[config.mk]
export PLATFORM = asap7
export DESIGN_NAME = fifo_seq_ctrl_flat
export DESIGN_NICKNAME = d
export VERILOG_FILES = /design/src/rtl/fifo_seq_ctrl_if.sv /design/src/rtl/fifo_seq_ctrl.sv /design/src/flat_wrapper.sv
export SDC_FILE = /design/constraint.sdc
export NUM_CORES = 1
export LEC_CHECK = 0
export BUFFER_PORTS_ARGS = -buffer_cell BUFx4_ASAP7_75t_R
export CAP_MARGIN = 20
export CORE_AREA = 1 1 13.4 13.6
export CORNER = BC
export CTS_CLUSTER_DIAMETER = 15
export CTS_CLUSTER_SIZE = 24
export DETAILED_ROUTE_END_ITERATION = 8
export DIE_AREA = 0 0 14.4 14.6
export SYNTH_ARGS = -nofsm -noshare
export SYNTH_HDL_FRONTEND = slang
export SYNTH_SLANG_ARGS = --single-unit
[constraint.sdc]
# times in ps, capacitances in fF
create_clock -name clk -period 272 [get_ports clk]
set_clock_uncertainty 5 [all_clocks]
set_input_delay 40.8 -clock clk [delete_from_list [all_inputs] [get_ports clk]]
set_output_delay 40.8 -clock clk [all_outputs]
set_load 2 [all_outputs]
[src/rtl/fifo_seq_ctrl_if.sv]
// Handshake bundle between the FIFO test sequencer and the FIFO/board side.
interface fifo_seq_ctrl_if #(
    parameter int unsigned DW = 6,
    parameter int unsigned CW = 6
);
    logic          start;
    logic          fifo_full;
    logic          fifo_empty;
    logic [CW-1:0] fifo_cnt;
    logic [DW-1:0] fifo_dout;
    logic [DW-1:0] fifo_din;
    logic          fifo_wr_en;
    logic          fifo_rd_en;
    logic          busy;
    logic          done;
    logic          err;
    logic          timeout;
    logic [7:0]    err_cnt;

    // Sequencer side
    modport master (
        input  start, fifo_full, fifo_empty, fifo_cnt, fifo_dout,
        output fifo_din, fifo_wr_en, fifo_rd_en, busy, done, err, timeout, err_cnt
    );

    // FIFO / board side
    modport slave (
        output start, fifo_full, fifo_empty, fifo_cnt, fifo_dout,
        input  fifo_din, fifo_wr_en, fifo_rd_en, busy, done, err, timeout, err_cnt
    );
endinterface

[src/rtl/fifo_seq_ctrl.sv]
// FIFO test sequencer: fills the FIFO with an incrementing pattern, waits for
// the flags to settle, drains it and counts read-back mismatches.
module fifo_seq_ctrl #(
    parameter int unsigned DW        = 6,
    parameter int unsigned DEPTH     = 32,
    parameter int unsigned CW        = 6,
    parameter int unsigned SETTLE    = 4,
    parameter int unsigned TIMEOUT   = 255,
    parameter int unsigned AUTO_LOOP = 0
) (
    input  logic            clk,
    input  logic            rst,
    fifo_seq_ctrl_if.master bus
);
    localparam int unsigned NW  = $clog2(DEPTH + 1);
    localparam int unsigned WDW = $clog2(TIMEOUT + 1);
    localparam int unsigned SW  = (SETTLE > 1) ? $clog2(SETTLE) : 1;

    typedef enum logic [2:0] {
        S_IDLE, S_WRITE, S_SETTLE_W, S_READ, S_FLUSH, S_DONE
    } state_t;

    state_t          state_q, state_d;
    logic [DW-1:0]   wr_data_q, wr_data_d;
    logic [DW-1:0]   exp_data_q, exp_data_d;
    logic [NW-1:0]   wr_num_q, wr_num_d;
    logic [NW-1:0]   rd_num_q, rd_num_d;
    logic [WDW-1:0]  wd_q, wd_d;
    logic [SW-1:0]   settle_q, settle_d;
    logic            rd_vld_q;
    logic            err_q, err_d;
    logic            timeout_q, timeout_d;
    logic [7:0]      err_cnt_q, err_cnt_d;
    logic            busy_q, done_q;

    logic            wr_en_c, rd_en_c, wd_hit_c;
    logic            unused_cnt;

    // The FIFO count is status only; it does not steer the sequencer.
    assign unused_cnt = ^bus.fifo_cnt;

    // Enables decode straight from state so a reset drops them at once.
    assign wr_en_c  = (state_q == S_WRITE) & ~bus.fifo_full & (wr_num_q < NW'(DEPTH));
    assign rd_en_c  = (state_q == S_READ) & ~bus.fifo_empty & (rd_num_q < wr_num_q);
    assign wd_hit_c = (wd_q == WDW'(TIMEOUT - 1));

    assign bus.fifo_wr_en = wr_en_c;
    assign bus.fifo_rd_en = rd_en_c;
    assign bus.fifo_din   = wr_data_q;
    assign bus.busy       = busy_q;
    assign bus.done       = done_q;
    assign bus.err        = err_q;
    assign bus.timeout    = timeout_q;
    assign bus.err_cnt    = err_cnt_q;

    // Next-state, counters, read-back compare and watchdog.
    always_comb begin
        state_d    = state_q;
        wr_data_d  = wr_data_q;
        exp_data_d = exp_data_q;
        wr_num_d   = wr_num_q;
        rd_num_d   = rd_num_q;
        wd_d       = '0;
        settle_d   = settle_q;
        err_d      = err_q;
        timeout_d  = timeout_q;
        err_cnt_d  = err_cnt_q;

        // Read data lands one cycle after the enable; compare it wherever we are.
        if (rd_vld_q) begin
            exp_data_d = exp_data_q + DW'(1);
            if (bus.fifo_dout != exp_data_q) begin
                err_d     = 1'b1;
                err_cnt_d = (err_cnt_q == 8'hFF) ? err_cnt_q : err_cnt_q + 8'd1;
            end
        end

        case (state_q)
            S_IDLE: begin
                if (bus.start) begin
                    state_d   = S_WRITE;
                    err_d     = 1'b0;
                    timeout_d = 1'b0;
                    err_cnt_d = 8'd0;
                    wr_num_d  = '0;
                    rd_num_d  = '0;
                end
            end
            S_WRITE: begin
                if (wr_en_c) begin
                    wr_data_d = wr_data_q + DW'(1);
                    wr_num_d  = wr_num_q + NW'(1);
                end else begin
                    wd_d = wd_q + WDW'(1);
                end
                if ((wr_num_q == NW'(DEPTH)) || bus.fifo_full) begin
                    state_d  = S_SETTLE_W;
                    settle_d = '0;
                end else if (!wr_en_c && wd_hit_c) begin
                    state_d   = S_DONE;
                    timeout_d = 1'b1;
                    err_d     = 1'b1;
                end
            end
            S_SETTLE_W: begin
                if (settle_q == SW'(SETTLE - 1)) begin
                    state_d = S_READ;
                end else begin
                    settle_d = settle_q + SW'(1);
                end
            end
            S_READ: begin
                if (rd_en_c) begin
                    rd_num_d = rd_num_q + NW'(1);
                end else begin
                    wd_d = wd_q + WDW'(1);
                end
                if (rd_num_q == wr_num_q) begin
                    state_d = S_FLUSH;
                end else if (!rd_en_c && wd_hit_c) begin
                    state_d   = S_DONE;
                    timeout_d = 1'b1;
                    err_d     = 1'b1;
                end
            end
            S_FLUSH: begin
                state_d = S_DONE;
            end
            S_DONE: begin
                if (AUTO_LOOP != 0) begin
                    state_d   = S_WRITE;
                    err_d     = 1'b0;
                    timeout_d = 1'b0;
                    err_cnt_d = 8'd0;
                    wr_num_d  = '0;
                    rd_num_d  = '0;
                end else begin
                    state_d = S_IDLE;
                end
            end
            default: begin
                state_d = S_IDLE;
            end
        endcase
    end

    // State and datapath registers.
    always_ff @(posedge clk or negedge rst) begin
        if (!rst) begin
            state_q    <= S_IDLE;
            wr_data_q  <= '0;
            exp_data_q <= '0;
            wr_num_q   <= '0;
            rd_num_q   <= '0;
            wd_q       <= '0;
            settle_q   <= '0;
            rd_vld_q   <= 1'b0;
            err_q      <= 1'b0;
            timeout_q  <= 1'b0;
            err_cnt_q  <= 8'd0;
            busy_q     <= 1'b0;
            done_q     <= 1'b0;
        end else begin
            state_q    <= state_d;
            wr_data_q  <= wr_data_d;
            exp_data_q <= exp_data_d;
            wr_num_q   <= wr_num_d;
            rd_num_q   <= rd_num_d;
            wd_q       <= wd_d;
            settle_q   <= settle_d;
            rd_vld_q   <= rd_en_c;
            err_q      <= err_d;
            timeout_q  <= timeout_d;
            err_cnt_q  <= err_cnt_d;
            busy_q     <= (state_d != S_IDLE);
            done_q     <= (state_d == S_DONE);
        end
    end
endmodule
[src/flat_wrapper.sv]
// flat-port wrapper written by rule: the top's interface ports become plain ports
module fifo_seq_ctrl_flat 
#(
    parameter int unsigned DW        = 6,
    parameter int unsigned DEPTH     = 32,
    parameter int unsigned CW        = 6,
    parameter int unsigned SETTLE    = 4,
    parameter int unsigned TIMEOUT   = 255,
    parameter int unsigned AUTO_LOOP = 0
)
  (clk, rst, bus_start, bus_fifo_full, bus_fifo_empty, bus_fifo_cnt, bus_fifo_dout, bus_fifo_din, bus_fifo_wr_en, bus_fifo_rd_en, bus_busy, bus_done, bus_err, bus_timeout, bus_err_cnt);
  fifo_seq_ctrl_if #(.DW(DW), .CW(CW)) bus_i ();
  input  logic clk;
  input  logic rst;
  input wire logic [$bits(bus_i.start)-1:0] bus_start;
  input wire logic [$bits(bus_i.fifo_full)-1:0] bus_fifo_full;
  input wire logic [$bits(bus_i.fifo_empty)-1:0] bus_fifo_empty;
  input wire logic [$bits(bus_i.fifo_cnt)-1:0] bus_fifo_cnt;
  input wire logic [$bits(bus_i.fifo_dout)-1:0] bus_fifo_dout;
  output wire logic [$bits(bus_i.fifo_din)-1:0] bus_fifo_din;
  output wire logic [$bits(bus_i.fifo_wr_en)-1:0] bus_fifo_wr_en;
  output wire logic [$bits(bus_i.fifo_rd_en)-1:0] bus_fifo_rd_en;
  output wire logic [$bits(bus_i.busy)-1:0] bus_busy;
  output wire logic [$bits(bus_i.done)-1:0] bus_done;
  output wire logic [$bits(bus_i.err)-1:0] bus_err;
  output wire logic [$bits(bus_i.timeout)-1:0] bus_timeout;
  output wire logic [$bits(bus_i.err_cnt)-1:0] bus_err_cnt;
  assign bus_i.start = bus_start;
  assign bus_i.fifo_full = bus_fifo_full;
  assign bus_i.fifo_empty = bus_fifo_empty;
  assign bus_i.fifo_cnt = bus_fifo_cnt;
  assign bus_i.fifo_dout = bus_fifo_dout;
  assign bus_fifo_din = bus_i.fifo_din;
  assign bus_fifo_wr_en = bus_i.fifo_wr_en;
  assign bus_fifo_rd_en = bus_i.fifo_rd_en;
  assign bus_busy = bus_i.busy;
  assign bus_done = bus_i.done;
  assign bus_err = bus_i.err;
  assign bus_timeout = bus_i.timeout;
  assign bus_err_cnt = bus_i.err_cnt;
  fifo_seq_ctrl #(.DW(DW), .DEPTH(DEPTH), .CW(CW), .SETTLE(SETTLE), .TIMEOUT(TIMEOUT), .AUTO_LOOP(AUTO_LOOP)) u_core (.clk(clk), .rst(rst), .bus(bus_i));
endmodule
==> impl_metrics.json, run 1 <==
{
  "grt_max_degree": 51,
  "netlist_area_um2": 40.30,
  "drive_gt1_frac": 0.3261,
  "via_count": 2682,
  "cp-start-kind": "register",
  "n_antenna_cell": 0,
  "path_max_fanout": 7,
  "core-area_um2": 153.6,
  "dieArea_um2": 210.2,
  "synth_fa_ha_area_frac": 0,
  "hold_violations": 0,
  "r2r_cells": 6,
  "async_flop_share": 1.000,
  "nets": 384,
  "firstDrtPassIters": 3,
  "power_leakage_nw": 24.94,
  "required_ps": 226,
  "synth.top_cell.area_share": 0.4703,
  "cts_sinks": 50,
  "ys_ff_latch": 50,
  "rows": 46,
  "die_x_um": 14.40,
  "wl_m3_um": 353,
  "synth_comb_area_leader": "simple AND/OR/NAND/NOR gates",
  "htreeDepth": 2,
  "maxSlewHeadroom": 0.6905,
  "synth_largest_area_cell": "DFFASRHQNx1",
  "path_class": "reg -> out",
  "synth-compound-area-share": 0.1527,
  "vias_per_cell": 5.830,
  "grt_pass1_wl_um": 1178,
  "hold_path_class": "in -> async",
  "root_buffer": "BUFx4",
  "rsz0062_at_grt": "yes",
  "grt_pass1_vias": 2541,
  "start_util": 0.2624,
  "avgRoutedWirePerCell_um": 1.507,
  "wl_m2_um": 275,
  "io_pins": 37,
  "synth_cell_type_count": 31,
  "clk_path_buf_depth": 2,
  "p_per_area_nw_per_um2": 20390,
  "overflow": 0,
  "synthTopCellsByCount": "50 x DFFASRHQNx1, 36 x INVx1, 22 x OR3x1",
  "drt-initial-drc-count": 86,
  "total_power_mw": 1.014,
  "ys.flop_type": "DFFASRHQNx1",
  "synth.most_common_cell": "DFFASRHQNx1",
  "dp_hpwl_um": 519.1,
  "cts_tree": "done",
  "arrival_ps": 222,
  "drcViolationCount": 0,
  "grtUsageTotal": 0.04262,
  "drt-total-wl_um": 693,
  "seq_area_um2": 18.95,
  "endpoint_kind": "primary output",
  "clk_pin_slew_ps": 21,
  "clk-insertion-delay-late_ps": 45,
  "r2r_end": "u_core.wr_num_q[4]",
  "fin_util": 0.3237,
  "multiInputGateArea_um2": 19.01,
  "syn_area_per_cell_um2": 0.1476,
  "seq_area_frac_synth": 0.4703,
  "yosysWarnings": 1,
  "portBuffers": 30,
  "synth_area_leaders": "DFFASRHQNx1 47%, XOR2x2 5.2%, OR3x1 4.8%",
  "worstSetupStartpoint": "u_core.wr_num_q[4]",
  "cts_hold_buf": 0,
  "r2r_start": "u_core.state_q[1]",
  "routabilityCongestion": 0.5211,
  "die_h_um": 14.60,
  "status": "finished, final reports clean",
  "timing.fmax_mhz": 3731,
  "ir_worst_vdd_uv": 3657,
  "fillers": 729,
  "rrSetupSlack_ps": 42,
  "drv_slew": 0,
  "cts_buffers": 5,
  "synth_xor_area_frac": 0.09190,
  "finalSetupViolCount": 0,
  "period_needed_ps": 268.0,
  "worst_slew_pin_slew_ps": 99.05,
  "synthSimpleGateAreaFrac": 0.2272,
  "area_growth_pct": 23.37,
  "critPathCapture": "bus_fifo_rd_en",
  "top_layer_used": "M5",
  "timing.final.crit_share": 0.9853,
  "ant_nets": 0,
  "drv_cap": 0,
  "synthCells": 273,
  "wl_m4_um": 40
}
-- worst min path at each step --
| stage | cells after the start | endpoint | slack, ps | startpoint |
|---|---|---|---|---|
| floorplan | 0 | u_core.bus.busy | 19 | rst |
| global placement | 2 | u_core.bus.fifo_din[5] | 37 | u_core.bus.fifo_din[5] |
| detailed placement | 2 | u_core.bus.fifo_din[5] | 37 | u_core.bus.fifo_din[5] |
| CTS | 1 | u_core.bus.err_cnt[4] | 7 | rst |
| global route | 1 | u_core.bus.err_cnt[5] | 5 | rst |
| finish | 1 | u_core.bus.err_cnt[5] | 2 | rst |
-- sequential cells by signal (all words and copies together), names as in the netlist --
register	flops
u_core.bus.busy	1
u_core.bus.done	1
u_core.bus.err	1
u_core.bus.err_cnt	8
u_core.bus.fifo_din	6
u_core.bus.timeout	1
u_core.exp_data_q	6
u_core.rd_num_q	6
u_core.rd_vld_q	1
u_core.settle_q	2
u_core.state_q	3
u_core.wd_q	8
u_core.wr_num_q	6
-- cell families (layout without fill, tap and decap cells) --
family                    count (synthesis)  count (layout)
and+or+nand+nor                          99              99
DFF                                      50              50
xor gates and xnor gates                 23              23
buffers and inverters                    46              92
AOI/OAI and AO/OA                        54              54
other                                     1              50
-- worst max-delay path, stage by stage, from the launching register on --
cell and delay [ps]:
DFFASRHQNx1 59, OR2x2 24, AO221x1 26, OAI21x1 23
INVx2 18, BUFx4 25
-- where the power goes --
group / switching (mW) / internal [mW]
clock: 0.0909 / 0.0534
combinational: 0.229 / 0.268
sequential: 0.0713 / 0.301
-- final cells by class --
class                      instances  area share
clock inverter                     2    0.003226
clock buffer                       6     0.01173
inverter                          39     0.03548
multi-input combinational        176      0.3824
tap                               92     0.05396
sequential                        50      0.3812
tie                               50     0.04399
timing repair buffer              45     0.08798
-- placed cells by master (no fill, tap or decap), types with 2 or more instances in the layout --
cell type,netlist,routed
INVx1,36,35
INVx2,3,4
DFFASRHQNx1,50,50
XNOR2x2,9,9
OA211x2,7,7
NOR2x1,11,11
NOR3x1,4,4
AND3x1,13,13
AO32x1,3,3
XOR2x2,13,13
OAI21x1,13,13
AO21x1,14,14
AND2x2,20,20
OR5x1,3,3
NAND2x1,11,11
AND4x1,2,2
OR3x1,22,22
BUFx4,0,35
BUFx3,2,15
OA21x2,4,4
TIEHIx1,1,50
AOI21x1,6,6
OR4x1,6,6
AO221x1,2,2
OR2x2,7,7
-- timing repair --
action | CTS | global route
gates resized for setup | 0 | 1
setup endpoints to repair | 1 | 2
hold endpoints to repair | 0 | 0
setup buffers | 3 | 7
-- through the flow --
step / std cells / cell area [um2] / hold WS [ps] / setup slack [ps] / setup TNS [ps]
2_1_floorplan: 322 / 42.44 / 18.90 / 52.22 / 0
3_3_place_gp: 442 / 48.08 / 36.92 / 46.23 / 0
3_5_place_dp: 442 / 48.08 / 36.99 / 46.01 / 0
4_1_cts: 453 / 49.09 / 7.095 / 1.599 / 0
5_1_grt: 460 / 49.72 / 4.967 / -3.273 / -3.273
6_report: 460 / 49.72 / 1.613 / 3.997 / 0
-- layer usage --
layer / GRT usage / up-vias
M5: 0.01601 / 0
M2: 0.09043 / 1523
M1: - / 1049
M3: 0.08689 / 87
M7: 0 / -
M6: 0 / 0
M4: 0.01421 / 23
Note: power is estimated with default switching activity, not from simulation.
==> run 2: changes to the inputs <==
--- a/config.mk
+++ b/config.mk
@@ -5,14 +5,16 @@
 export SDC_FILE = /design/constraint.sdc
 export NUM_CORES = 1
 export LEC_CHECK = 0
+export ABC_AREA = 1
 export BUFFER_PORTS_ARGS = -buffer_cell BUFx4_ASAP7_75t_R
 export CAP_MARGIN = 20
-export CORE_AREA = 1 1 13.4 13.6
+export CORE_AREA = 1 1 14.7 14.9
 export CORNER = BC
+export CTS_BUF_LIST = BUFx8_ASAP7_75t_R
 export CTS_CLUSTER_DIAMETER = 15
 export CTS_CLUSTER_SIZE = 24
 export DETAILED_ROUTE_END_ITERATION = 8
-export DIE_AREA = 0 0 14.4 14.6
+export DIE_AREA = 0 0 15.7 15.9
 export SYNTH_ARGS = -nofsm -noshare
 export SYNTH_HDL_FRONTEND = slang
 export SYNTH_SLANG_ARGS = --single-unit
==> run 2 against run 1 <==
  * Setup slack improved by 2.8 ps
  * Final cell count rose by 21%
  * Sequential cell count unchanged
  * Register-to-register slack lost 3 ps
  * Wire length is 23% higher
  * Die area up 19%
  * Sequential share of layout area fell by 5.9 points
  * Non-clock buffer count increased by 1
  * Clock power is 34% higher
  * Combinational power increased by 30%
  * Critical path type unchanged
==> impl_metrics.json, run 2 <==
{
  "rsz0062_at_grt": "no",
  "finalSetupViolCount": 0,
  "drive_gt1_frac": 0.2907,
  "cp-start-kind": "register",
  "nets": 470,
  "ys.flop_type": "DFFASRHQNx1",
  "grt_max_degree": 51,
  "endpoint_kind": "primary output",
  "synth.most_common_cell": "INVx1",
  "power_leakage_nw": 31.97,
  "status": "finished, final reports clean",
  "drt-total-wl_um": 854,
  "die_h_um": 15.90,
  "dp_hpwl_um": 647,
  "drv_slew": 0,
  "total_power_mw": 1.209,
  "hold_path_class": "in -> async",
  "r2r_cells": 7,
  "portBuffers": 30,
  "firstDrtPassIters": 3,
  "setup_ws_ps": 6.790,
  "via_count": 3123,
  "ant_nets": 0,
  "core-area_um2": 188.1,
  "fillers": 878,
  "layout_commonest_cell": "INVx1",
  "io_pins": 37,
  "netlist_area_um2": 49.43,
  "required_ps": 226,
  "r2r_end": "u_core.bus.fifo_din[3]",
  "multiInputGateArea_um2": 26.35,
  "drt-initial-drc-count": 43,
  "ir_worst_vdd_uv": 3516,
  "n_antenna_cell": 0,
  "vias_per_cell": 5.617,
  "ys_ff_latch": 50,
  "dp_slack_ps": 39.92,
  "rrSetupSlack_ps": 38,
  "synth_cell_type_count": 37,
  "cts_tree": "done",
  "maxSlewHeadroom": 0.6900,
  "cts_buffers": 5,
  "synthCells": 362,
  "die_x_um": 15.70,
  "htreeDepth": 2,
  "cts_sinks": 50,
  "grt_pass1_wl_um": 1407,
  "start_util": 0.2627,
  "timing.final.crit_share": 0.9750,
  "root_buffer": "BUFx8",
  "grt_pass1_vias": 3034,
  "avgRoutedWirePerCell_um": 1.536,
  "syn_area_per_cell_um2": 0.1365,
  "routabilityCongestion": 0.5525,
  "cts_hold_buf": 0,
  "clk_pin_slew_ps": 16,
  "hold_violations": 0,
  "path_max_fanout": 10,
  "synth_area_leaders": "DFFASRHQNx1 38%, NOR2x1 9.4%, XOR2x2 7.1%",
  "yosysWarnings": 1,
  "setup_tns_ps": 0,
  "synth_largest_area_cell": "DFFASRHQNx1",
  "rows": 51,
  "area_growth_pct": 19.09,
  "seq_area_frac_synth": 0.3835,
  "synthTopCellsByCount": "55 x INVx1, 53 x NOR2x1, 50 x DFFASRHQNx1",
  "grtUsageTotal": 0.04403,
  "seq_area_um2": 18.95,
  "path_class": "reg -> out",
  "p_per_area_nw_per_um2": 20540,
  "wl_m2_um": 360,
  "dieArea_um2": 249.6,
  "drcViolationCount": 0,
  "period_needed_ps": 265.2,
  "r2r_start": "u_core.state_q[0]",
  "worst_slew_pin_slew_ps": 99.22,
  "wl_m3_um": 425,
  "synth.top_cell.area_share": 0.3835,
  "overflow": 0,
  "timing.fmax_mhz": 3771,
  "clk-insertion-delay-late_ps": 39,
  "whs_ps": 9.901,
  "wl_m4_um": 49,
  "arrival_ps": 219,
  "async_flop_share": 1.000,
  "final_cell_mix": "54 x INVx1, 53 x NOR2x1, 50 x DFFASRHQNx1, 50 x TIEHIx1, 36 x NAND2x1",
  "clk_path_buf_depth": 2,
  "drv_cap": 0
}
-- run 2: cell types whose count changed after synthesis, moves of 8 or more --
cell,delta
NOR2x1,+42
NAND2x1,+25
OR3x1,-20
NAND2x2,+8
XOR2x2,+9
INVx1,+19
AOI21x1,+10
-- run 2: layer usage --
layer	global-route usage	part of all wire	up-vias
M3	0.08978	0.50	115
M4	0.01283	0.057	24
M2	0.09879	0.42	1743
M5	0.01250	0.022	0
M6	0	0	0
M7	0	0	-
M1	-	-	1241
-- run 2: final cells by class --
type	instances	share of cell area
Multi-Input combinational cell	240	0.4476
Clock buffer	5	0.01486
Tap cell	102	0.05053
Timing Repair Buffer	46	0.07679
Sequential cell	50	0.3220
Tie cell	50	0.03716
Clock inverter	3	0.004211
Inverter	60	0.04682
-- run 2: per-stage QoR --
step	instances	util	area [um2]
global route	556	0.3129	58.86
finish	556	0.3129	58.86
global placement	538	0.3019	56.79
detailed placement	538	0.3019	56.79
floorplan	411	-	51.57
CTS	549	0.3092	58.17
-- run 2: where the power goes --
part	switching [mW]	total (mW)	internal (mW)
Sequential	0.0720	0.371	0.299
Clock	0.103	0.193	0.0902
Combinational	0.358	0.646	0.287
-- run 2: cell families after synthesis --
group           synth area share
compound gates            0.1271
flops                     0.3835
buf+inv                  0.08260
other cells            0.0008850
xor+xnor                  0.1080
simple gates              0.2979
-- run 2: worst max-delay path: stages, from the launching register on --
cell and delay, ps:
DFFASRHQNx1 64, INVx2 14, AND3x1 22, AND3x1 43
BUFx4 32
-- run 2: worst max-delay path by stage --
stage,from,to,slack (ps),cells past startpoint
floorplan,u_core.state_q[0],u_core.bus.fifo_din[3],55,9
global placement,u_core.wr_num_q[3],bus_fifo_rd_en,42,8
detailed placement,u_core.wr_num_q[3],bus_fifo_rd_en,40,8
CTS,u_core.state_q[2],bus_fifo_rd_en,0.4,7
global route,u_core.wr_num_q[4],bus_fifo_rd_en,0.3,8
finish,u_core.state_q[0],bus_fifo_wr_en,7,4
-- run 2: timing repair --
action,CTS,global route
pin swaps,0,2
gates cloned,0,0
gates resized for setup,0,1
setup endpoints to repair,1,1
setup buffers,3,7
endpoints found under the hold margin,0,0
